The PDK used here is IHP SG13G2 with a modified .lib file: the timing, capacitance and power values were changed, while the .lef, .gds and wire RC files are unchanged. All results below are for the modified .lib, and differ from what the original PDK gives.

File: config.mk
export PLATFORM = ihp-sg13g2
export DESIGN_NAME = product_host_flat
export DESIGN_NICKNAME = d
export VERILOG_FILES = /design/src/rtl/product_host_pkg.sv /design/src/rtl/product_host_if.sv /design/src/rtl/product_host.sv /design/src/flat_wrapper.sv
export SDC_FILE = /design/constraint.sdc
export NUM_CORES = 1
export LEC_CHECK = 0
export BUFFER_PORTS_ARGS = -buffer_cell sg13g2_buf_4
export CAP_MARGIN = 5
export CORE_AREA = 18 18 157 105
export CTS_BUF_LIST = sg13g2_buf_4 sg13g2_buf_8
export DETAILED_ROUTE_END_ITERATION = 6
export DIE_AREA = 0 0 175 123
export HOLD_SLACK_MARGIN = 0.02
export LIB_FILES = /design/modified/sg13g2_stdcell_typ_1p20V_25C.lib
export PLACE_DENSITY = 0.82
export RECOVER_POWER = 50
export SYNTH_ARGS = -nofsm -noshare
export SYNTH_HDL_FRONTEND = slang
export SYNTH_SLANG_ARGS = --single-unit
File: constraint.sdc
create_clock -name clk -period 2 [get_ports clk]
set_clock_uncertainty 0.1 [all_clocks]
set_input_delay 0.3 -clock clk [delete_from_list [all_inputs] [get_ports clk]]
set_output_delay 0.3 -clock clk [all_outputs]
set_load 0.03 [all_outputs]
File: src/rtl/product_host_pkg.sv
// Shared widths, FSM states and operand payload for the nibble-serial multiplier host.
package product_host_pkg;

  localparam int unsigned OP_NIBBLES  = 3;
  localparam int unsigned NIB_W       = 4;
  localparam int unsigned BYTE_W      = 8;
  localparam int unsigned OP_W        = NIB_W * OP_NIBBLES;
  localparam int unsigned PROD_W      = 2 * OP_W;
  localparam int unsigned CAP_W       = PROD_W - BYTE_W;
  localparam int unsigned SEND_PHASES = 2 * OP_NIBBLES;
  localparam int unsigned RECV_PHASES = OP_NIBBLES - 1;
  localparam int unsigned PHASE_W     = $clog2(SEND_PHASES);

  typedef enum logic [2:0] {
    IDLE = 3'd0,
    SEND = 3'd1,
    CALC = 3'd2,
    RECV = 3'd3,
    LAST = 3'd4
  } state_t;

  // Latched operand pair; A occupies the upper half so it is streamed first.
  typedef struct packed {
    logic [OP_W-1:0] a;
    logic [OP_W-1:0] b;
  } operands_t;

endpackage

File: src/rtl/product_host_if.sv
// Operand/product handshakes plus the multiplier tile pins.
interface product_host_if;
  import product_host_pkg::*;

  logic              in_valid;
  logic              in_ready;
  logic [OP_W-1:0]   in_a;
  logic [OP_W-1:0]   in_b;
  logic              out_valid;
  logic              out_ready;
  logic [PROD_W-1:0] out_prod;
  logic              mul_reset;
  logic [NIB_W-1:0]  mul_nibble;
  logic [BYTE_W-1:0] mul_byte;

  // Fabric side (also models the tile pins in a test environment).
  modport master (
    output in_valid, in_a, in_b, out_ready, mul_byte,
    input  in_ready, out_valid, out_prod, mul_reset, mul_nibble
  );

  // Host block side.
  modport slave (
    input  in_valid, in_a, in_b, out_ready, mul_byte,
    output in_ready, out_valid, out_prod, mul_reset, mul_nibble
  );

endinterface

File: src/rtl/product_host.sv
// Drives the nibble-serial multiplier tile: streams A then B as nibbles,
// collects the product bytes and presents the full product over valid/ready.
module product_host
  import product_host_pkg::*;
(
  input  logic          clk,
  input  logic          reset,
  product_host_if.slave bus
);

  state_t              state, state_n;
  logic [PHASE_W-1:0]  phase, phase_n;
  logic [PROD_W-1:0]   sreg, sreg_n;
  logic [CAP_W-1:0]    cap, cap_n;
  logic [PROD_W-1:0]   prod, prod_n;
  logic                out_valid, out_valid_n;
  logic                in_ready, in_ready_n;
  logic                mul_reset, mul_reset_n;
  operands_t           ops_c;

  assign ops_c = '{a: bus.in_a, b: bus.in_b};

  // Tile pins come straight from flops; the shift register drains to zero after SEND.
  assign bus.mul_nibble = sreg[PROD_W-1 -: NIB_W];
  assign bus.mul_reset  = mul_reset;
  assign bus.in_ready   = in_ready;
  assign bus.out_valid  = out_valid;
  assign bus.out_prod   = prod;

  always_ff @(posedge clk) begin
    if (!reset) begin
      state     <= IDLE;
      phase     <= '0;
      sreg      <= '0;
      cap       <= '0;
      prod      <= '0;
      out_valid <= 1'b0;
      in_ready  <= 1'b0;
      mul_reset <= 1'b1;
    end else begin
      state     <= state_n;
      phase     <= phase_n;
      sreg      <= sreg_n;
      cap       <= cap_n;
      prod      <= prod_n;
      out_valid <= out_valid_n;
      in_ready  <= in_ready_n;
      mul_reset <= mul_reset_n;
    end
  end

  always_comb begin
    state_n     = state;
    phase_n     = phase;
    sreg_n      = sreg;
    cap_n       = cap;
    prod_n      = prod;
    out_valid_n = out_valid;
    mul_reset_n = mul_reset;

    if (out_valid && bus.out_ready) begin
      out_valid_n = 1'b0;
    end

    case (state)
      IDLE: begin
        mul_reset_n = 1'b1;
        if (bus.in_valid && in_ready) begin
          sreg_n      = ops_c;
          phase_n     = '0;
          mul_reset_n = 1'b0;
          state_n     = SEND;
        end
      end
      SEND: begin
        sreg_n  = sreg << NIB_W;
        phase_n = PHASE_W'(phase + 1'b1);
        if (phase == PHASE_W'(SEND_PHASES - 1)) begin
          phase_n = '0;
          state_n = CALC;
        end
      end
      CALC: begin
        phase_n = '0;
        state_n = RECV;
      end
      RECV: begin
        cap_n   = CAP_W'({cap, bus.mul_byte});
        phase_n = PHASE_W'(phase + 1'b1);
        if (phase == PHASE_W'(RECV_PHASES - 1)) begin
          mul_reset_n = 1'b1;
          state_n     = LAST;
        end
      end
      LAST: begin
        // Tile still presents the LSB byte while its reset is asserted.
        prod_n      = {cap, bus.mul_byte};
        out_valid_n = 1'b1;
        mul_reset_n = 1'b1;
        state_n     = IDLE;
      end
      default: begin
        mul_reset_n = 1'b1;
        state_n     = IDLE;
      end
    endcase

    in_ready_n = (state_n == IDLE) && !out_valid_n;
  end

endmodule
File: src/flat_wrapper.sv
// flat-port wrapper written by rule: the top's interface ports become plain ports
module product_host_flat import product_host_pkg::*;
  (clk, reset, bus_in_valid, bus_in_a, bus_in_b, bus_out_ready, bus_mul_byte, bus_in_ready, bus_out_valid, bus_out_prod, bus_mul_reset, bus_mul_nibble);
  product_host_if bus_i ();
  input  logic clk;
  input  logic reset;
  input wire logic [$bits(bus_i.in_valid)-1:0] bus_in_valid;
  input wire logic [$bits(bus_i.in_a)-1:0] bus_in_a;
  input wire logic [$bits(bus_i.in_b)-1:0] bus_in_b;
  input wire logic [$bits(bus_i.out_ready)-1:0] bus_out_ready;
  input wire logic [$bits(bus_i.mul_byte)-1:0] bus_mul_byte;
  output wire logic [$bits(bus_i.in_ready)-1:0] bus_in_ready;
  output wire logic [$bits(bus_i.out_valid)-1:0] bus_out_valid;
  output wire logic [$bits(bus_i.out_prod)-1:0] bus_out_prod;
  output wire logic [$bits(bus_i.mul_reset)-1:0] bus_mul_reset;
  output wire logic [$bits(bus_i.mul_nibble)-1:0] bus_mul_nibble;
  assign bus_i.in_valid = bus_in_valid;
  assign bus_i.in_a = bus_in_a;
  assign bus_i.in_b = bus_in_b;
  assign bus_i.out_ready = bus_out_ready;
  assign bus_i.mul_byte = bus_mul_byte;
  assign bus_in_ready = bus_i.in_ready;
  assign bus_out_valid = bus_i.out_valid;
  assign bus_out_prod = bus_i.out_prod;
  assign bus_mul_reset = bus_i.mul_reset;
  assign bus_mul_nibble = bus_i.mul_nibble;
  product_host u_core (.clk(clk), .reset(reset), .bus(bus_i));
endmodule
File: ihp-sg13g2_excerpts/config.mk
# Some lines of ihp-sg13g2/config.mk
# A value set with ?= is a default, which the design's own settings replace.
export DONT_USE_CELLS += \
sg13g2_lgcp_1 \
sg13g2_sighold \
sg13g2_slgcp_1 \
sg13g2_dfrbp_2
export IO_PLACER_V ?= Metal2
export IO_PLACER_H ?= Metal3
export CORE_MARGIN ?= 17.5
export PLACE_DENSITY ?= 0.65
export MIN_ROUTING_LAYER    ?= Metal2
export MAX_ROUTING_LAYER    ?= Metal5
File: ihp-sg13g2_excerpts/tech.lef
# Some lines of ihp-sg13g2/lef/sg13g2_tech.lef
LAYER Metal2
  TYPE ROUTING ;
  DIRECTION VERTICAL ;
  PITCH 0.48 ;
  WIDTH 0.20 ;
END Metal2
LAYER Metal3
  TYPE ROUTING ;
  DIRECTION HORIZONTAL ;
  PITCH 0.42 ;
  WIDTH 0.20 ;
END Metal3
LAYER Metal4
  TYPE ROUTING ;
  DIRECTION VERTICAL ;
  PITCH 0.48 ;
  WIDTH 0.20 ;
END Metal4
LAYER Metal5
  TYPE ROUTING ;
  DIRECTION HORIZONTAL ;
  PITCH 0.42 ;
  WIDTH 0.20 ;
END Metal5
# Some lines of ihp-sg13g2/lef/sg13g2_stdcell.lef
SITE CoreSite
  CLASS CORE ;
  SIZE 0.48 BY 3.78 ;
END CoreSite
File: ihp-sg13g2_excerpts/setRC.tcl
# Some lines of ihp-sg13g2/setRC.tcl
# kohm/um and pF/um, for estimates until the routed wires are extracted.
set_layer_rc -layer Metal2 -resistance 2.53519E-03 -capacitance 1.69121E-04
set_layer_rc -layer Metal3 -resistance 1.54329E-03 -capacitance 1.82832E-04
set_layer_rc -layer Metal4 -resistance 6.31424E-04 -capacitance 1.66454E-04
set_layer_rc -layer Metal5 -resistance 6.84051E-04 -capacitance 8.57431E-05
set_wire_rc -signal -resistance 2.07259E-03 -capacitance 1.73072E-04
set_wire_rc -clock -resistance 2.48603E-03 -capacitance 1.44812E-04
File: ihp-sg13g2_excerpts/modified/cells.lib
/* modified .lib (not the original values) */
/* An excerpt, not the whole library; the values are the modified ones that the flow read. Cells:
   for some kinds of gate, the type with the most instances after synthesis of run 1. It also covers
   part of the worst setup path after synthesis of run 1. Some of that path's arcs have their delay
   table, with only the index points near the path's slews and loads. The other tables are samples,
   cut to their first index points. Other cells, attributes and tables are omitted. */
/* /design/modified/sg13g2_stdcell_typ_1p20V_25C.lib (modified) */
library (sg13g2_stdcell_typ_1p20V_25C) {
  delay_model : table_lookup;
  capacitive_load_unit (1,pf);
  leakage_power_unit : "1pW";
  time_unit : "1ns";
  voltage_unit : "1V";
  nom_voltage : 1.2;
  power_lut_template (POWER_7x7ds1) {
    variable_1 : input_transition_time;
    variable_2 : total_output_net_capacitance;
  }
  lu_table_template (TIMING_DELAY_7x7ds1) {
    variable_1 : input_net_transition;
    variable_2 : total_output_net_capacitance;
  }
  power_lut_template (passive_POWER_7x1ds1) {
    variable_1 : input_transition_time;
  }
  cell (sg13g2_a21oi_1) {
    area : 9.072;
    cell_leakage_power : 82.4234;
    pin (Y) {
      direction : "output";
      function : "!((A1*A2)+B1)";
      internal_power () {
        related_pin : "B1";
        rise_power (POWER_7x7ds1) {
          index_1 ("0.0186, 0.0966, 0.174");
          index_2 ("0.001, 0.0234, 0.039");
          values ( \
            "0.00165358, 0.00198351, 0.00195307", \
            "0.00160976, 0.00180001, 0.00183542", \
            "0.00172331, 0.00174356, 0.00178744" \
          );
        }
      }
    }
    pin (A1) {
      direction : "input";
      capacitance : 0.00244128;
    }
    pin (A2) {
      direction : "input";
      capacitance : 0.00247009;
    }
    pin (B1) {
      direction : "input";
      capacitance : 0.00233141;
    }
  }
  cell (sg13g2_a21oi_2) {
    area : 14.5152;
    pin (Y) {
      direction : "output";
      function : "!((A1*A2)+B1)";
      timing () {
        related_pin : "A2";
        timing_sense : negative_unate;
        timing_type : combinational;
        cell_fall (TIMING_DELAY_7x7ds1) {
          index_1 ("0.0966, 0.174, 0.3294");
          index_2 ("0.001, 0.0468");
          values ( \
            "0.124348, 0.317315", \
            "0.156812, 0.37572", \
            "0.201435, 0.472175" \
          );
        }
      }
    }
    pin (A1) {
      direction : "input";
      capacitance : 0.00470856;
    }
    pin (A2) {
      direction : "input";
      capacitance : 0.00492503;
    }
    pin (B1) {
      direction : "input";
      capacitance : 0.00456849;
    }
  }
  cell (sg13g2_and2_1) {
    area : 9.072;
    cell_leakage_power : 132.106;
    pin (X) {
      direction : "output";
      function : "(A*B)";
      timing () {
        related_pin : "A";
        timing_sense : positive_unate;
        timing_type : combinational;
        cell_rise (TIMING_DELAY_7x7ds1) {
          index_1 ("0.0186, 0.0966, 0.174");
          index_2 ("0.001, 0.0234");
          values ( \
            "0.0775681, 0.158046", \
            "0.11523, 0.196847", \
            "0.139945, 0.222528" \
          );
        }
      }
    }
    pin (A) {
      direction : "input";
      capacitance : 0.0019832;
    }
    pin (B) {
      direction : "input";
      capacitance : 0.00197817;
    }
  }
  cell (sg13g2_buf_1) {
    area : 7.2576;
    cell_leakage_power : 68.3965;
    pin (X) {
      direction : "output";
      function : "A";
    }
    pin (A) {
      direction : "input";
      capacitance : 0.00228602;
    }
  }
  cell (sg13g2_buf_8) {
    area : 23.5872;
    pin (X) {
      direction : "output";
      function : "A";
      timing () {
        related_pin : "A";
        timing_sense : positive_unate;
        timing_type : combinational;
        cell_rise (TIMING_DELAY_7x7ds1) {
          index_1 ("0.0966, 0.174, 0.3294, 0.6408");
          index_2 ("0.001, 0.1872");
          values ( \
            "0.171432, 0.306882", \
            "0.216445, 0.355488", \
            "0.281535, 0.428745", \
            "0.371278, 0.535976" \
          );
        }
      }
    }
    pin (A) {
      direction : "input";
      capacitance : 0.00865144;
    }
  }
  cell (sg13g2_dfrbpq_1) {
    area : 48.9888;
    cell_leakage_power : 433.939;
    pin (Q) {
      direction : "output";
      function : "IQ";
      timing () {
        related_pin : "CLK";
        timing_sense : non_unate;
        timing_type : rising_edge;
        cell_rise (TIMING_DELAY_7x7ds1) {
          index_1 ("0.0186, 0.0966, 0.174");
          index_2 ("0.0234, 0.039");
          values ( \
            "0.263652, 0.315198", \
            "0.309045, 0.360729", \
            "0.339448, 0.391118" \
          );
        }
      }
    }
    pin (CLK) {
      direction : "input";
      capacitance : 0.00265889;
      internal_power () {
        rise_power (passive_POWER_7x1ds1) {
          index_1 ("0.0186, 0.0966, 0.174");
          values ( \
            "0.00762229, 0.00735574, 0.00737396" \
          );
        }
      }
    }
    pin (D) {
      direction : "input";
      capacitance : 0.00136284;
    }
    pin (RESET_B) {
      direction : "input";
      capacitance : 0.00488319;
    }
    ff (IQ,IQN) {
      clear : "RESET_B'";
      clocked_on : "CLK";
      next_state : "D";
    }
  }
  cell (sg13g2_inv_1) {
    area : 5.4432;
    cell_leakage_power : 71.1936;
    pin (Y) {
      direction : "output";
      function : "!(A)";
      timing () {
        related_pin : "A";
        timing_sense : negative_unate;
        timing_type : combinational;
        cell_rise (TIMING_DELAY_7x7ds1) {
          index_1 ("0.0186, 0.0966");
          index_2 ("0.001, 0.0234");
          values ( \
            "0.0357826, 0.147721", \
            "0.0693101, 0.221639" \
          );
        }
      }
    }
    pin (A) {
      direction : "input";
      capacitance : 0.00306817;
    }
  }
  cell (sg13g2_nand2_1) {
    area : 7.2576;
    cell_leakage_power : 92.62;
    pin (Y) {
      direction : "output";
      function : "!(A*B)";
      timing () {
        related_pin : "A";
        timing_sense : negative_unate;
        timing_type : combinational;
        cell_rise (TIMING_DELAY_7x7ds1) {
          index_1 ("0.0186, 0.0966");
          index_2 ("0.001, 0.0234");
          values ( \
            "0.0229452, 0.0877289", \
            "0.0441427, 0.130808" \
          );
        }
      }
      internal_power () {
        related_pin : "B";
        rise_power (POWER_7x7ds1) {
          index_1 ("0.0186, 0.0966, 0.174");
          index_2 ("0.001, 0.0234");
          values ( \
            "0.00118925, 0.0012792", \
            "0.00109625, 0.00119621", \
            "0.00116717, 0.00115861" \
          );
        }
      }
    }
    pin (A) {
      direction : "input";
      capacitance : 0.00308795;
    }
    pin (B) {
      direction : "input";
      capacitance : 0.00318659;
    }
  }
  cell (sg13g2_nor2_1) {
    area : 7.2576;
    cell_leakage_power : 61.3634;
    pin (Y) {
      direction : "output";
      function : "!(A+B)";
      timing () {
        related_pin : "B";
        timing_sense : negative_unate;
        timing_type : combinational;
        cell_fall (TIMING_DELAY_7x7ds1) {
          index_1 ("0.0186, 0.0966");
          index_2 ("0.001, 0.0234, 0.039");
          values ( \
            "0.0258877, 0.0870139, 0.127689", \
            "0.0509719, 0.141342, 0.185485" \
          );
        }
      }
    }
    pin (A) {
      direction : "input";
      capacitance : 0.00319271;
    }
    pin (B) {
      direction : "input";
      capacitance : 0.00306501;
    }
  }
  cell (sg13g2_nor3_1) {
    area : 9.072;
    pin (Y) {
      direction : "output";
      function : "!(A+B+C)";
      timing () {
        related_pin : "B";
        timing_sense : negative_unate;
        timing_type : combinational;
        cell_rise (TIMING_DELAY_7x7ds1) {
          index_1 ("0.0186, 0.0966");
          index_2 ("0.001, 0.0234, 0.039");
          values ( \
            "0.084168, 0.318795, 0.480176", \
            "0.11385, 0.352695, 0.514511" \
          );
        }
      }
    }
    pin (A) {
      direction : "input";
      capacitance : 0.00316153;
    }
    pin (B) {
      direction : "input";
      capacitance : 0.00317337;
    }
    pin (C) {
      direction : "input";
      capacitance : 0.0030437;
    }
  }
  cell (sg13g2_nor3_2) {
    area : 16.3296;
    pin (Y) {
      direction : "output";
      function : "!(A+B+C)";
      timing () {
        related_pin : "C";
        timing_sense : negative_unate;
        timing_type : combinational;
        cell_rise (TIMING_DELAY_7x7ds1) {
          index_1 ("0.0186, 0.0966, 0.174, 0.3294");
          index_2 ("0.001, 0.0468");
          values ( \
            "0.0546315, 0.299161", \
            "0.0820423, 0.33375", \
            "0.0988735, 0.369869", \
            "0.121998, 0.439913" \
          );
        }
      }
    }
    pin (A) {
      direction : "input";
      capacitance : 0.00604767;
    }
    pin (B) {
      direction : "input";
      capacitance : 0.00603939;
    }
    pin (C) {
      direction : "input";
      capacitance : 0.00585044;
    }
  }
  cell (sg13g2_o21ai_1) {
    area : 9.072;
    cell_leakage_power : 98.7792;
    pin (Y) {
      direction : "output";
      function : "!((A1+A2)*B1)";
      timing () {
        related_pin : "A1";
        timing_sense : negative_unate;
        timing_type : combinational;
        cell_rise (TIMING_DELAY_7x7ds1) {
          index_1 ("0.0186, 0.0966");
          index_2 ("0.001, 0.0234, 0.039");
          values ( \
            "0.090236, 0.301896, 0.446828", \
            "0.12872, 0.345643, 0.490957" \
          );
        }
      }
    }
    pin (A1) {
      direction : "input";
      capacitance : 0.00293325;
    }
    pin (A2) {
      direction : "input";
      capacitance : 0.00290632;
    }
    pin (B1) {
      direction : "input";
      capacitance : 0.00279238;
    }
  }
  cell (sg13g2_or4_1) {
    area : 14.5152;
    cell_leakage_power : 114.18;
    pin (X) {
      direction : "output";
      function : "(A+B+C+D)";
      timing () {
        related_pin : "A";
        timing_sense : positive_unate;
        timing_type : combinational;
        cell_rise (TIMING_DELAY_7x7ds1) {
          index_1 ("0.0186, 0.0966, 0.174");
          index_2 ("0.001, 0.0234");
          values ( \
            "0.09457, 0.192067", \
            "0.154882, 0.252165", \
            "0.196559, 0.295571" \
          );
        }
      }
    }
    pin (A) {
      direction : "input";
      capacitance : 0.00225143;
    }
    pin (B) {
      direction : "input";
      capacitance : 0.00217252;
    }
    pin (C) {
      direction : "input";
      capacitance : 0.00214402;
    }
    pin (D) {
      direction : "input";
      capacitance : 0.00207259;
    }
  }
  cell (sg13g2_tiehi) {
    area : 7.2576;
    cell_leakage_power : 31.9364;
    pin (L_HI) {
      direction : "output";
      function : "1";
    }
  }
}
# results with the modified .lib
Word-level counts from Yosys, hierarchy flattened
Index checks and enable logic that the tools add are counted.
- add/sub/neg operators: 1
- eq/ne operators: 8
- mux-type cells: 14
- bitwise gates (word level): 1
- reductions and logical operators: 12
- operators by type and width (operator ; number):
    24-bit one-hot mux with 2 select lines ; 1
    24-bit two-way mux ; 1
    3-bit one-hot mux with 4 select lines ; 2
    3-bit two-way mux ; 5
    3-bit by 1-bit == test with 1-bit output (second input constant) ; 2
    3-bit by 2-bit == test with 1-bit output (second input constant) ; 2
    3-bit == test (second input constant) ; 2
    3-bit logical NOT ; 2
    2-bit AND reduction ; 3
    1-bit two-way mux ; 4
    2-bit by 1-bit != test with 1-bit output (second input constant) ; 2
    4-bit nonzero test ; 1
    3-bit by 1-bit adder with 3-bit output (second input constant) ; 1
    1-bit logical AND ; 3
    1-bit one-hot mux with 3 select lines ; 1
    2-bit nonzero test ; 1
    2-bit OR reduction ; 1
    1-bit logical NOT ; 1
    1-bit inverter ; 1
- register bits after elaboration: 73
- input bits: 36
- output and inout port bits: 31
- logic and storage cells: 44

Depth between registers and ports, before layout
Gate-level depths: netlist of run 1.
- word-level depth: 5
- gate-level depth with buffers: 6
- gate-level depth less buffers: 4

Worst setup path after synthesis of run 1
Ideal clock, no wire load.
- kind: flip-flop to flip-flop
- start: register u_core.in_ready (netlist: u_core.bus.in_ready)
- end: register u_core.sreg[19]
- data arrival time: 1226 ps
- required time: 1738 ps
- slack: 512 ps
- cell stages (with the launch flop): 6
- clock period less this slack: 1488 ps
- cells stage by stage: dfrbpq_1 -> a21oi_2 -> nor3_2 -> buf_8 -> nor2_1 -> nor3_1
- longest elaborated chain between the ends: 3
- RTL lines (element ; line ; text):
    start: declaration ; product_host.sv:17 ; logic in_ready, in_ready_n;
    start signal: assignment ; product_host.sv:47 ; in_ready <= in_ready_n;
    1-bit logical AND ; product_host.sv:68 ; if (bus.in_valid && in_ready) begin
    2-bit by 1-bit != test with 1-bit output (no source line) ; -- ;
    2-bit AND reduction (no source line) ; -- ;
    end signal: assignment ; product_host.sv:43 ; sreg <= sreg_n;
    end: declaration ; product_host.sv:13 ; logic [PROD_W-1:0] sreg, sreg_n;
Every way passes these cells.
A chain may end at the register's enable or synchronous reset.

Worst setup path after layout of run 1
- start: input port reset
- end: register u_core.sreg[6]
- RTL lines (element ; line ; text):
    start: declaration ; flat_wrapper.sv:6 ; input logic reset;
No word-level cell between the ends.

Cells and area after synthesis of run 1, for the excerpt's cell types
- instances and area (cell ; number ; area of all instances (um^2)):
    dfrbpq_1 ; 73 ; 3576.2
    a21oi_1 ; 69 ; 626.0
    nand2_1 ; 49 ; 355.6
    nor2_1 ; 24 ; 174.2
    and2_1 ; 22 ; 199.6
    nor3_1 ; 17 ; 154.2
    buf_1 ; 15 ; 108.9
    buf_8 ; 6 ; 141.5
    nor3_2 ; 6 ; 98.0
    o21ai_1 ; 6 ; 54.4
    inv_1 ; 5 ; 27.2
    a21oi_2 ; 1 ; 14.5
    or4_1 ; 1 ; 14.5
    tiehi ; 1 ; 7.3
    types not in the excerpt (13) ; 95 ; 932.6
    total ; 390 ; 6484.6

Cell delays on the worst setup path before layout of run 1
Ideal clock, no wire load.
- kind: flip-flop to flip-flop
- launch clock arrival: 0.0000 ns
- arcs (cell ; timing arc ; edges ; input slew (ns) ; fanout ; output load (pF) ; arc delay (ns)):
    dfrbpq_1 ; CLK->Q ; rise->rise ; 0.0000 ; 3 ; 0.0383 ; 0.3021
    a21oi_2 ; A2->Y ; rise->fall ; 0.1938 ; 1 ; 0.0057 ; 0.1855
    nor3_2 ; C->Y ; fall->rise ; 0.1029 ; 5 ; 0.0382 ; 0.2891
    buf_8 ; A->X ; rise->rise ; 0.3217 ; 10 ; 0.0314 ; 0.3023
    nor2_1 ; B->Y ; rise->fall ; 0.0779 ; 1 ; 0.0032 ; 0.0531
    nor3_1 ; B->Y ; fall->rise ; 0.0344 ; 1 ; 0.0014 ; 0.0939
- data arrival time: 1.2259 ns
- required time: 1.7378 ns
- slack: 0.5118 ns

# results with the modified .lib
==> results.sh, run 1 <==
export IMPL_grt_pass1_vias=3342
export IMPL_route_vias_total=3145
export IMPL_critPathKind="input pin to flip-flop"
export IMPL_min_path_cells=3
export IMPL_seq_area_frac_synth=0.551
export IMPL_tightest_slew_ns=0.365
export IMPL_yosysUniqueCellTypes=27
export IMPL_stdcell_count=578
export IMPL_synth_commonest_cells="dfrbpq_1 (73), a21oi_1 (69), nand2_1 (49), nand3_1 (43), nor2_1 (24)"
export IMPL_antenna_cells=0
export IMPL_r2r_end="u_core.bus.out_valid"
export IMPL_clk_latency_ns=0.46
export IMPL_place_inst=548
export IMPL_synthFlopType="dfrbpq_1"
export IMPL_drcViolationCount=0
export IMPL_critPathSlowestCell="dlygate4sd3_1"
export IMPL_area_delta_synth_final_pct=27.8
export IMPL_grt_pass1_wl_um=21000
export IMPL_cp_max_fo=8
export IMPL_synthTopCellsByArea="dfrbpq_1 (55%), a21oi_1 (9.7%), nand3_1 (6.0%), nand2_1 (5.5%), nor2b_1 (3.2%)"
export IMPL_worstPathCellList="dlygate4sd3_1 -> buf_4 -> inv_1 -> buf_2 -> buf_2 -> nor3_1"
export IMPL_cts_tree="built"
export IMPL_drt_pass1_iter_count=4
export IMPL_ys_warn_count=1
export IMPL_routed_wl_um=13100
export IMPL_min_from="bus_mul_byte[0]"
export IMPL_yosysTopAreaCell="dfrbpq_1"
export IMPL_syn_avg_cell_area_um2=16.6
export IMPL_tapCellCount=0
export IMPL_cts_inserted_buffers=17
export IMPL_worst_path_buf_inv=5
export IMPL_io_pins=67
export IMPL_vias_per_cell=5.44
export IMPL_layout_drive_gt1_share=0.121
export IMPL_peakVddDrop_mv=2.18
export IMPL_row_count=22
export IMPL_yosysTopAreaCellShare=0.551
export IMPL_synthesis_area_mm2=0.00648
export IMPL_n_fill_cell=557
export IMPL_postSynthCellCount=390
export IMPL_grt_max_degree=17
export IMPL_yosysMostFrequentCell="dfrbpq_1"
export IMPL_p_leak_nw=158
export IMPL_max_freq_mhz=523
export IMPL_ys_ff_latch=73
export IMPL_rsz0062_at_grt="false"
export IMPL_place_ws_ns=0.231
export IMPL_nets=609
export IMPL_required_ns=2.20
export IMPL_grt_usage=0.0858
export IMPL_root_buffer="buf_8"
export IMPL_relSlewSlack=0.855
export IMPL_period_needed_ns=1.91
export IMPL_initial_utilization=0.562
export IMPL_cts_path_max_buffers=2
export IMPL_rrSetupSlack_ns=0.16
export IMPL_htreeDepth=4
export IMPL_wl_per_cell_um=22.7
export IMPL_grt_overflow=0
export IMPL_drv_slew=0
export IMPL_maxCapViolCount=0
export IMPL_drtIter0Drc=155
export IMPL_violations="max-fanout violations"
export IMPL_place_congestion=0.468
export IMPL_dieWidth_um=175
export IMPL_r2r_start="u_core.state[2]"
export IMPL_setup_viol=0
export IMPL_cts_sinks=73
export IMPL_finalWorstSetupSlack_ns=0.0888
export IMPL_powerDensity_mw_per_mm2=308
export IMPL_die_area_mm2=0.0215
export IMPL_critical_path_top_delay_family="buffers and inverters"
export IMPL_worstRegToRegCells=5
export IMPL_final_setup_tns_ns=0
export IMPL_max_stage_delay_ns=0.65
export IMPL_ant_nets=0
export IMPL_clkTransAtPathRegs_ns=0.06
export IMPL_status="finished with violations"
export IMPL_fin_crit_sh=0.956
export IMPL_cp_end_kind="flip-flop"
export IMPL_hold_viol=0
export IMPL_antenna_found_initial=0
export IMPL_postCtsSetupBuffers=0
export IMPL_coreArea_mm2=0.0115
export IMPL_critPathMostFrequentCell="buf_2"
export IMPL_dp_hpwl_um=10200
export IMPL_arrival_ns=2.11
export IMPL_hold_path_class="input pin to flip-flop"
export IMPL_die_h_um=123
export IMPL_port_buffers=66
export IMPL_drv_fanout=1
export IMPL_holdPathEnd="u_core.bus.out_prod[0]"
export IMPL_crit_path_start_kind="input pin"
## where the power goes
| part | switching (mW) | total (mW) | internal, mW |
|---|---|---|---|
| logic | 0.154 | 0.250 | 0.0956 |
| clock network | 0.398 | 0.882 | 0.483 |
| registers | 0.0207 | 1.42 | 1.40 |
## how the worst max path moves through the flow
stage / slack, ns / to / from / depth (start not counted)
CTS: 0.04 / u_core.state[0] / reset / 6
floorplan: 0.51 / u_core.sreg[19] / u_core.bus.in_ready / 5
global route: 0.01 / u_core.bus.out_prod[5] / reset / 6
detailed placement: 0.23 / u_core.sreg[10] / bus_in_valid / 7
global placement: 0.27 / u_core.sreg[21] / bus_in_valid / 7
finish: 0.09 / u_core.sreg[6] / reset / 6
## worst register-to-register path: stages (launching register included)
cell,delay [ns]
dfrbpq_1,0.27
buf_1,0.29
nand2_1,0.30
buf_1,0.41
o21ai_1,0.18
and2_1,0.15
## final cells by class
cell class,instances,area (µm²),share of cell area
Clock inverter,7,38.1,0.00460
Sequential cell,73,3580,0.431
Timing Repair Buffer,127,1260,0.152
Clock buffer,17,401,0.0484
Tie cell,73,530,0.0639
Multi-Input combinational cell,276,2460,0.297
Inverter,5,27.2,0.00328
## through the flow
step | total power [mW] | utilization | hold slack [ns] | area (µm²)
floorplan | 1.61 | - | 0.250 | 7010
global placement | 1.68 | 0.691 | 0.266 | 7970
detailed placement | 1.69 | 0.691 | 0.261 | 7970
CTS | 2.57 | 0.737 | 0.0203 | 8510
global route | 2.66 | 0.719 | 0.0262 | 8290
finish | 2.55 | 0.719 | 0.0350 | 8290
## repair_timing
action / 4_1_cts / 5_1_grt
hold endpoints to repair: 6 / 0
resized for setup: 0 / 4
hold buffers: 6 / 0
setup endpoints to repair: 0 / 22
## cells by family after synthesis
family,share of synthesized area
other cells,0.00112
simple gates,0.265
compound gates,0.115
buf+inv,0.0674
flops,0.551
## state kept, by name, indices dropped and copies added (netlist names)
| signal | flops |
|---|---|
| u_core.bus.in_ready | 1 |
| u_core.bus.mul_reset | 1 |
| u_core.bus.out_prod | 24 |
| u_core.bus.out_valid | 1 |
| u_core.cap | 16 |
| u_core.phase | 3 |
| u_core.sreg | 24 |
| u_core.state | 3 |
## layer usage
layer	part of all wire	routed length [µm]	vias to the layer above	global-route usage
Metal5	0.00061	8	-	0
Metal1	-	-	1676	-
Metal4	0.031	408	2	0
Metal2	0.49	6380	1389	0.199
Metal3	0.48	6330	78	0.150
## layout by cell type, fill, tap and decap left out, drive strengths merged
| master | n |
|---|---|
| buf | 138 |
| dfrbpq | 73 |
| tiehi | 73 |
| a21oi | 70 |
| nand2 | 50 |
| nand3 | 43 |
| nor2 | 25 |
| nor2b | 23 |
| nor3 | 23 |
| and2 | 22 |
| inv | 12 |
| o21ai | 6 |
| nand2b | 6 |
| dlygate4sd3 | 6 |
| a221oi | 2 |
| nor4 | 2 |
| or4 | 1 |
| nand3b | 1 |
| a21o | 1 |
| a22oi | 1 |
Power figures use the tool's default switching activity.
==> run 2: changes to the inputs <==
--- a/config.mk
+++ b/config.mk
@@ -5,12 +5,12 @@
 export SDC_FILE = /design/constraint.sdc
 export NUM_CORES = 1
 export LEC_CHECK = 0
-export BUFFER_PORTS_ARGS = -buffer_cell sg13g2_buf_4
 export CAP_MARGIN = 5
-export CORE_AREA = 18 18 157 105
+export CORE_AREA = 18 18 150 101
 export CTS_BUF_LIST = sg13g2_buf_4 sg13g2_buf_8
 export DETAILED_ROUTE_END_ITERATION = 6
-export DIE_AREA = 0 0 175 123
+export DIE_AREA = 0 0 168 119
+export DONT_BUFFER_PORTS = 1
 export HOLD_SLACK_MARGIN = 0.02
 export LIB_FILES = /design/modified/sg13g2_stdcell_typ_1p20V_25C.lib
 export PLACE_DENSITY = 0.82
# results with the modified .lib
==> results.sh, run 2 (synthesis gave the netlist of run 1 again) <==
export IMPL_status="finished with violations"
export IMPL_violations="max-fanout violations"
export IMPL_clkTransAtPathRegs_ns=0.07
export IMPL_p_leak_nw=135
export IMPL_row_count=21
export IMPL_vias_per_cell=5.64
export IMPL_grt_overflow=0
export IMPL_dp_hpwl_um=9360
export IMPL_hold_viol=0
export IMPL_cts_path_max_buffers=2
export IMPL_drv_slew=0
export IMPL_wl_metal2_um=6040
export IMPL_p_int_mw=1.97
export IMPL_place_congestion=0.484
export IMPL_power_frac_seq=0.562
export IMPL_coreArea_mm2=0.0104
export IMPL_routed_wl_um=12700
export IMPL_hold_path_class="flip-flop to flip-flop"
export IMPL_htreeDepth=4
export IMPL_port_buffers=0
export IMPL_highest_layer="Metal4"
export IMPL_dieWidth_um=168
export IMPL_wl_metal3_um=6420
export IMPL_share_comb_of_total_power=0.092
export IMPL_ant_nets=0
export IMPL_nets=566
export IMPL_final_setup_tns_ns=0
export IMPL_cp_end_kind="flip-flop"
export IMPL_place_inst=476
export IMPL_stdcell_count=535
export IMPL_drv_fanout=1
export IMPL_root_buffer="buf_4"
export IMPL_sw_frac_of_total=0.224
export IMPL_maxCapViolCount=0
export IMPL_grt_pass1_wl_um=20100
export IMPL_fin_crit_sh=0.935
export IMPL_crit_path_start_kind="input pin"
export IMPL_drcViolationCount=0
export IMPL_area_delta_synth_final_pct=23.3
export IMPL_grt_pass1_vias=3161
export IMPL_hold_ws_ns=0.298
export IMPL_drt_pass1_iter_count=4
export IMPL_arrival_ns=2.27
export IMPL_drtIter0Drc=146
export IMPL_rsz0062_at_grt="false"
export IMPL_max_freq_mhz=535
export IMPL_tightest_slew_ns=0.354
export IMPL_cts_tree="built"
export IMPL_required_ns=2.40
export IMPL_route_vias_total=3017
export IMPL_die_h_um=119
export IMPL_grt_max_degree=17
export IMPL_io_pins=67
export IMPL_setup_viol=0
export IMPL_cts_sinks=73
export IMPL_wl_per_cell_um=23.8
export IMPL_clk_latency_ns=0.67
export IMPL_cts_inserted_buffers=17
export IMPL_antenna_cells=0
export IMPL_powerDensity_mw_per_mm2=318
export IMPL_critPathKind="input pin to flip-flop"
export IMPL_peakVddDrop_mv=4.81
export IMPL_cp_max_fo=7
export IMPL_die_area_mm2=0.0200
export IMPL_initial_utilization=0.621
export IMPL_relSlewSlack=0.859
export IMPL_antenna_found_initial=0
export IMPL_tapCellCount=0
export IMPL_p_switching_uw=568
export IMPL_rrSetupSlack_ns=0.17
export IMPL_period_needed_ns=1.87
export IMPL_final_cell_mix="dfrbpq_1 (73), tiehi (73), a21oi_1 (69)"
export IMPL_grt_usage=0.0891
export IMPL_metal4WireLength_um=266
export IMPL_postCtsSetupBuffers=0
export IMPL_p_clk_frac=0.346
export IMPL_layout_drive_gt1_share=0.0636
[run 2: changes by cell type in the layout (fill, tap and decap cells not counted)]
cell,change
buf_1,-35
buf_2,-2
buf_4,-36
buf_8,+1
dlygate4sd3_1,+29
nand2_1,-1
nand2_2,+1
[run 2: power by group through the flow]
| stage | Clock [mW] | Combinational, mW | Sequential [mW] |
|---|---|---|---|
| 2_1_floorplan | 0 | 0.170 | 1.44 |
| 3_3_place_gp | 0 | 0.180 | 1.46 |
| 3_5_place_dp | 0 | 0.185 | 1.46 |
| 4_1_cts | 0.899 | 0.226 | 1.43 |
| 5_1_grt | 0.950 | 0.262 | 1.43 |
| 6_report | 0.879 | 0.233 | 1.43 |
[run 2: worst max-delay path: stages]
cell	delay, ns
dlygate4sd3_1	0.69
a21oi_2	0.16
nor3_2	0.27
buf_1	0.31
buf_1	0.31
nor2_1	0.09
nor3_1	0.15
[run 2: final cells by class]
class | instances | area, µm²
clock buffer | 17 | 392
timing repair buffer | 84 | 969
clock inverter | 7 | 38.1
multi-input combinational | 276 | 2460
tie | 73 | 530
fill | 437 | 2440
inverter | 5 | 27.2
sequential | 73 | 3580
[run 2: through the flow]
| step | cell area, µm² | utilization | power [mW] | setup WS, ns |
|---|---|---|---|---|
| after global placement | 6990 | 0.670 | 1.64 | 0.316 |
| after CTS | 7990 | 0.766 | 2.55 | 0.159 |
| after detailed placement | 6990 | 0.670 | 1.65 | 0.219 |
| after floorplan | 7010 | - | 1.61 | 0.512 |
| final | 8000 | 0.766 | 2.54 | 0.130 |
| after global routing | 8000 | 0.766 | 2.64 | 0.000774 |
[run 2: layer usage]
metal,vias to the layer above,global-route usage
Metal5,-,0
Metal4,0,0
Metal3,55,0.160
Metal2,1378,0.201
Metal1,1584,-
[run 2: path summary, 6_finish.rpt]
path,from,endpoint,cells past startpoint
worst min register to register,u_core.sreg[4],u_core.sreg[4],2
worst max register to register,u_core.state[0],u_core.sreg[5],6
worst max-delay path,bus_in_valid,u_core.sreg[5],7
worst min-delay path,u_core.sreg[4],u_core.sreg[4],2
[run 2: repair_timing]
item / CTS / global route
gates resized for setup: 0 / 1
endpoints found under the hold margin: 51 / 0
hold buffers: 35 / 0
setup endpoints to repair: 0 / 2
==> run 3: changes to the inputs <==
--- a/config.mk
+++ b/config.mk
@@ -6,14 +6,14 @@
 export NUM_CORES = 1
 export LEC_CHECK = 0
 export CAP_MARGIN = 5
-export CORE_AREA = 18 18 150 101
+export CORE_AREA = 18 18 146 98
 export CTS_BUF_LIST = sg13g2_buf_4 sg13g2_buf_8
 export DETAILED_ROUTE_END_ITERATION = 6
-export DIE_AREA = 0 0 168 119
+export DIE_AREA = 0 0 164 116
 export DONT_BUFFER_PORTS = 1
 export HOLD_SLACK_MARGIN = 0.02
 export LIB_FILES = /design/modified/sg13g2_stdcell_typ_1p20V_25C.lib
-export PLACE_DENSITY = 0.82
+export PLACE_DENSITY = 0.87
 export RECOVER_POWER = 50
 export SYNTH_ARGS = -nofsm -noshare
 export SYNTH_HDL_FRONTEND = slang
==> constraint.sdc (replaced) <==
create_clock -name clk -period 2.25 [get_ports clk]
set_clock_uncertainty 0.1 [all_clocks]
set_input_delay 0.3375 -clock clk [delete_from_list [all_inputs] [get_ports clk]]
set_output_delay 0.3375 -clock clk [all_outputs]
set_load 0.03 [all_outputs]
# results with the modified .lib
==> results.sh, run 3 (synthesis gave the netlist of run 1 again) <==
export IMPL_min_from="u_core.sreg[12]"
export IMPL_cts_inserted_buffers=17
export IMPL_cts_tree="built"
export IMPL_metal4WireLength_um=704
export IMPL_wl_metal3_um=6500
export IMPL_antenna_found_initial=0
export IMPL_critical_path_top_delay_family="buffers and inverters"
export IMPL_powerDensity_mw_per_mm2=284
export IMPL_critPathMostFrequentCell="buf_1"
export IMPL_antenna_cells=0
export IMPL_clkTransAtPathRegs_ns=0.08
export IMPL_layout_drive_gt1_share=0.0560
export IMPL_htreeDepth=4
export IMPL_grt_use_metal4=0.00823
export IMPL_fin_crit_sh=0.911
export IMPL_cts_sinks=73
export IMPL_die_h_um=116
export IMPL_crit_path_start_kind="flip-flop"
export IMPL_dieWidth_um=164
export IMPL_setup_viol=0
export IMPL_seqCellArea_mm2=0.00358
export IMPL_port_buffers=0
export IMPL_gr_usage_metal3=0.173
export IMPL_max_freq_mhz=488
export IMPL_drtIter0Drc=159
export IMPL_dp_hpwl_um=9500
export IMPL_n_fill_cell=340
export IMPL_required_ns=2.66
export IMPL_crit_start="u_core.state[0]"
export IMPL_worstPathCellList="buf_1 -> buf_1 -> buf_1 -> a21oi_1 -> and2_1 -> nor3_1"
export IMPL_grt_pass1_wl_um=21300
export IMPL_worst_path_buf_inv=3
export IMPL_drv_slew=0
export IMPL_drt_pass1_iter_count=4
export IMPL_final_cell_mix="dfrbpq_1 (73), tiehi (73), a21oi_1 (69)"
export IMPL_root_buffer="buf_4"
export IMPL_hold_viol=0
export IMPL_critPathSlowestCell="buf_1"
export IMPL_r2r_start="u_core.state[0]"
export IMPL_violations="max-fanout violations"
export IMPL_relSlewSlack=0.855
export IMPL_place_congestion=0.485
export IMPL_grt_usage=0.0997
export IMPL_cts_path_max_buffers=2
export IMPL_cp_max_fo=8
export IMPL_io_pins=67
export IMPL_route_vias_total=3157
export IMPL_max_stage_delay_ns=0.35
export IMPL_maxCapViolCount=0
export IMPL_wl_per_cell_um=25.2
export IMPL_grt_most_used_layer="Metal2"
export IMPL_grt_overflow=0
export IMPL_status="finished with violations"
export IMPL_cts_resized_gates=0
export IMPL_routed_wl_um=13500
export IMPL_wl_metal2_um=6280
export IMPL_die_area_mm2=0.0190
export IMPL_area_delta_synth_final_pct=23.6
export IMPL_hold_path_class="flip-flop to flip-flop"
export IMPL_drv_fanout=1
export IMPL_p_leak_nw=110
export IMPL_vias_per_cell=5.89
export IMPL_ant_nets=0
export IMPL_coreArea_mm2=0.00965
export IMPL_peakVddDrop_mv=3.66
export IMPL_initial_utilization=0.672
export IMPL_critPathKind="flip-flop to flip-flop"
export IMPL_grt_max_degree=17
export IMPL_grt_pass1_vias=3210
export IMPL_tapCellCount=0
export IMPL_final_setup_tns_ns=0
export IMPL_drcViolationCount=0
export IMPL_clk_latency_ns=0.68
export IMPL_arrival_ns=2.46
export IMPL_period_needed_ns=2.05
export IMPL_nets=567
export IMPL_fin_util=0.831
export IMPL_multi_input_area_mm2=0.00245
export IMPL_tightest_slew_ns=0.365
export IMPL_row_count=20
export IMPL_use_metal2=0.223
export IMPL_rsz0062_at_grt="false"
export IMPL_cp_end_kind="flip-flop"
run 3: cell types whose count changed in the layout (fill, tap and decap cells not counted):
cell,change
nor3_2,-1
nand2_2,-1
nor3_1,+1
nand2_1,+1
buf_8,+2
buf_1,+3
buf_2,-4
run 3: stage by stage:
stage | power [mW] | area [µm²] | std cells | worst slack (ns) | hold WS (ns)
final | 2.28 | 8020 | 536 | 0.199 | 0.298
after global routing | 2.38 | 8020 | 536 | 0.0769 | 0.317
after CTS | 2.27 | 8030 | 536 | 0.297 | 0.293
after detailed placement | 1.47 | 7030 | 477 | 0.335 | 0.268
after global placement | 1.46 | 7030 | 477 | 0.405 | 0.266
after floorplan | 1.43 | 7010 | 462 | 0.762 | 0.250
run 3: worst register-to-register path: cells and delay by family (launching register included):
kind	cells	stage delay [ns]
flops	1	0.32
buf+inv	3	1.01
simple gates	2	0.25
compound gates	1	0.21
run 3: power breakdown:
group | total (mW) | switching, mW | internal, mW
logic | 0.220 | 0.132 | 0.0883
registers | 1.27 | 0.0303 | 1.24
clock network | 0.789 | 0.356 | 0.433
total | 2.28 | 0.518 | 1.76
run 3: timing repair:
| action | 4_1_cts | 5_1_grt |
|---|---|---|
| hold buffers | 35 | 0 |
| setup buffers | 0 | 0 |
| hold endpoints to repair | 48 | 0 |
run 3: cell type report:
class,count,share of cell area
Clock buffer,17,0.0489
Timing Repair Buffer,85,0.125
Clock inverter,7,0.00475
Inverter,5,0.00339
Multi-Input combinational cell,276,0.306
Sequential cell,73,0.446
Tie cell,73,0.0661
run 3: per-layer routing:
layer,vias up,share of wire
Metal3,136,0.48
Metal4,2,0.052
Metal1,1585,-
Metal2,1434,0.47
Metal5,-,0.0013
run 3: worst paths after layout:
kind,to,slack (ns),cells past startpoint
max,u_core.sreg[22],0.20,6
min,u_core.sreg[12],0.30,2
max reg2reg,u_core.sreg[22],0.20,6
min reg2reg,u_core.sreg[12],0.30,2
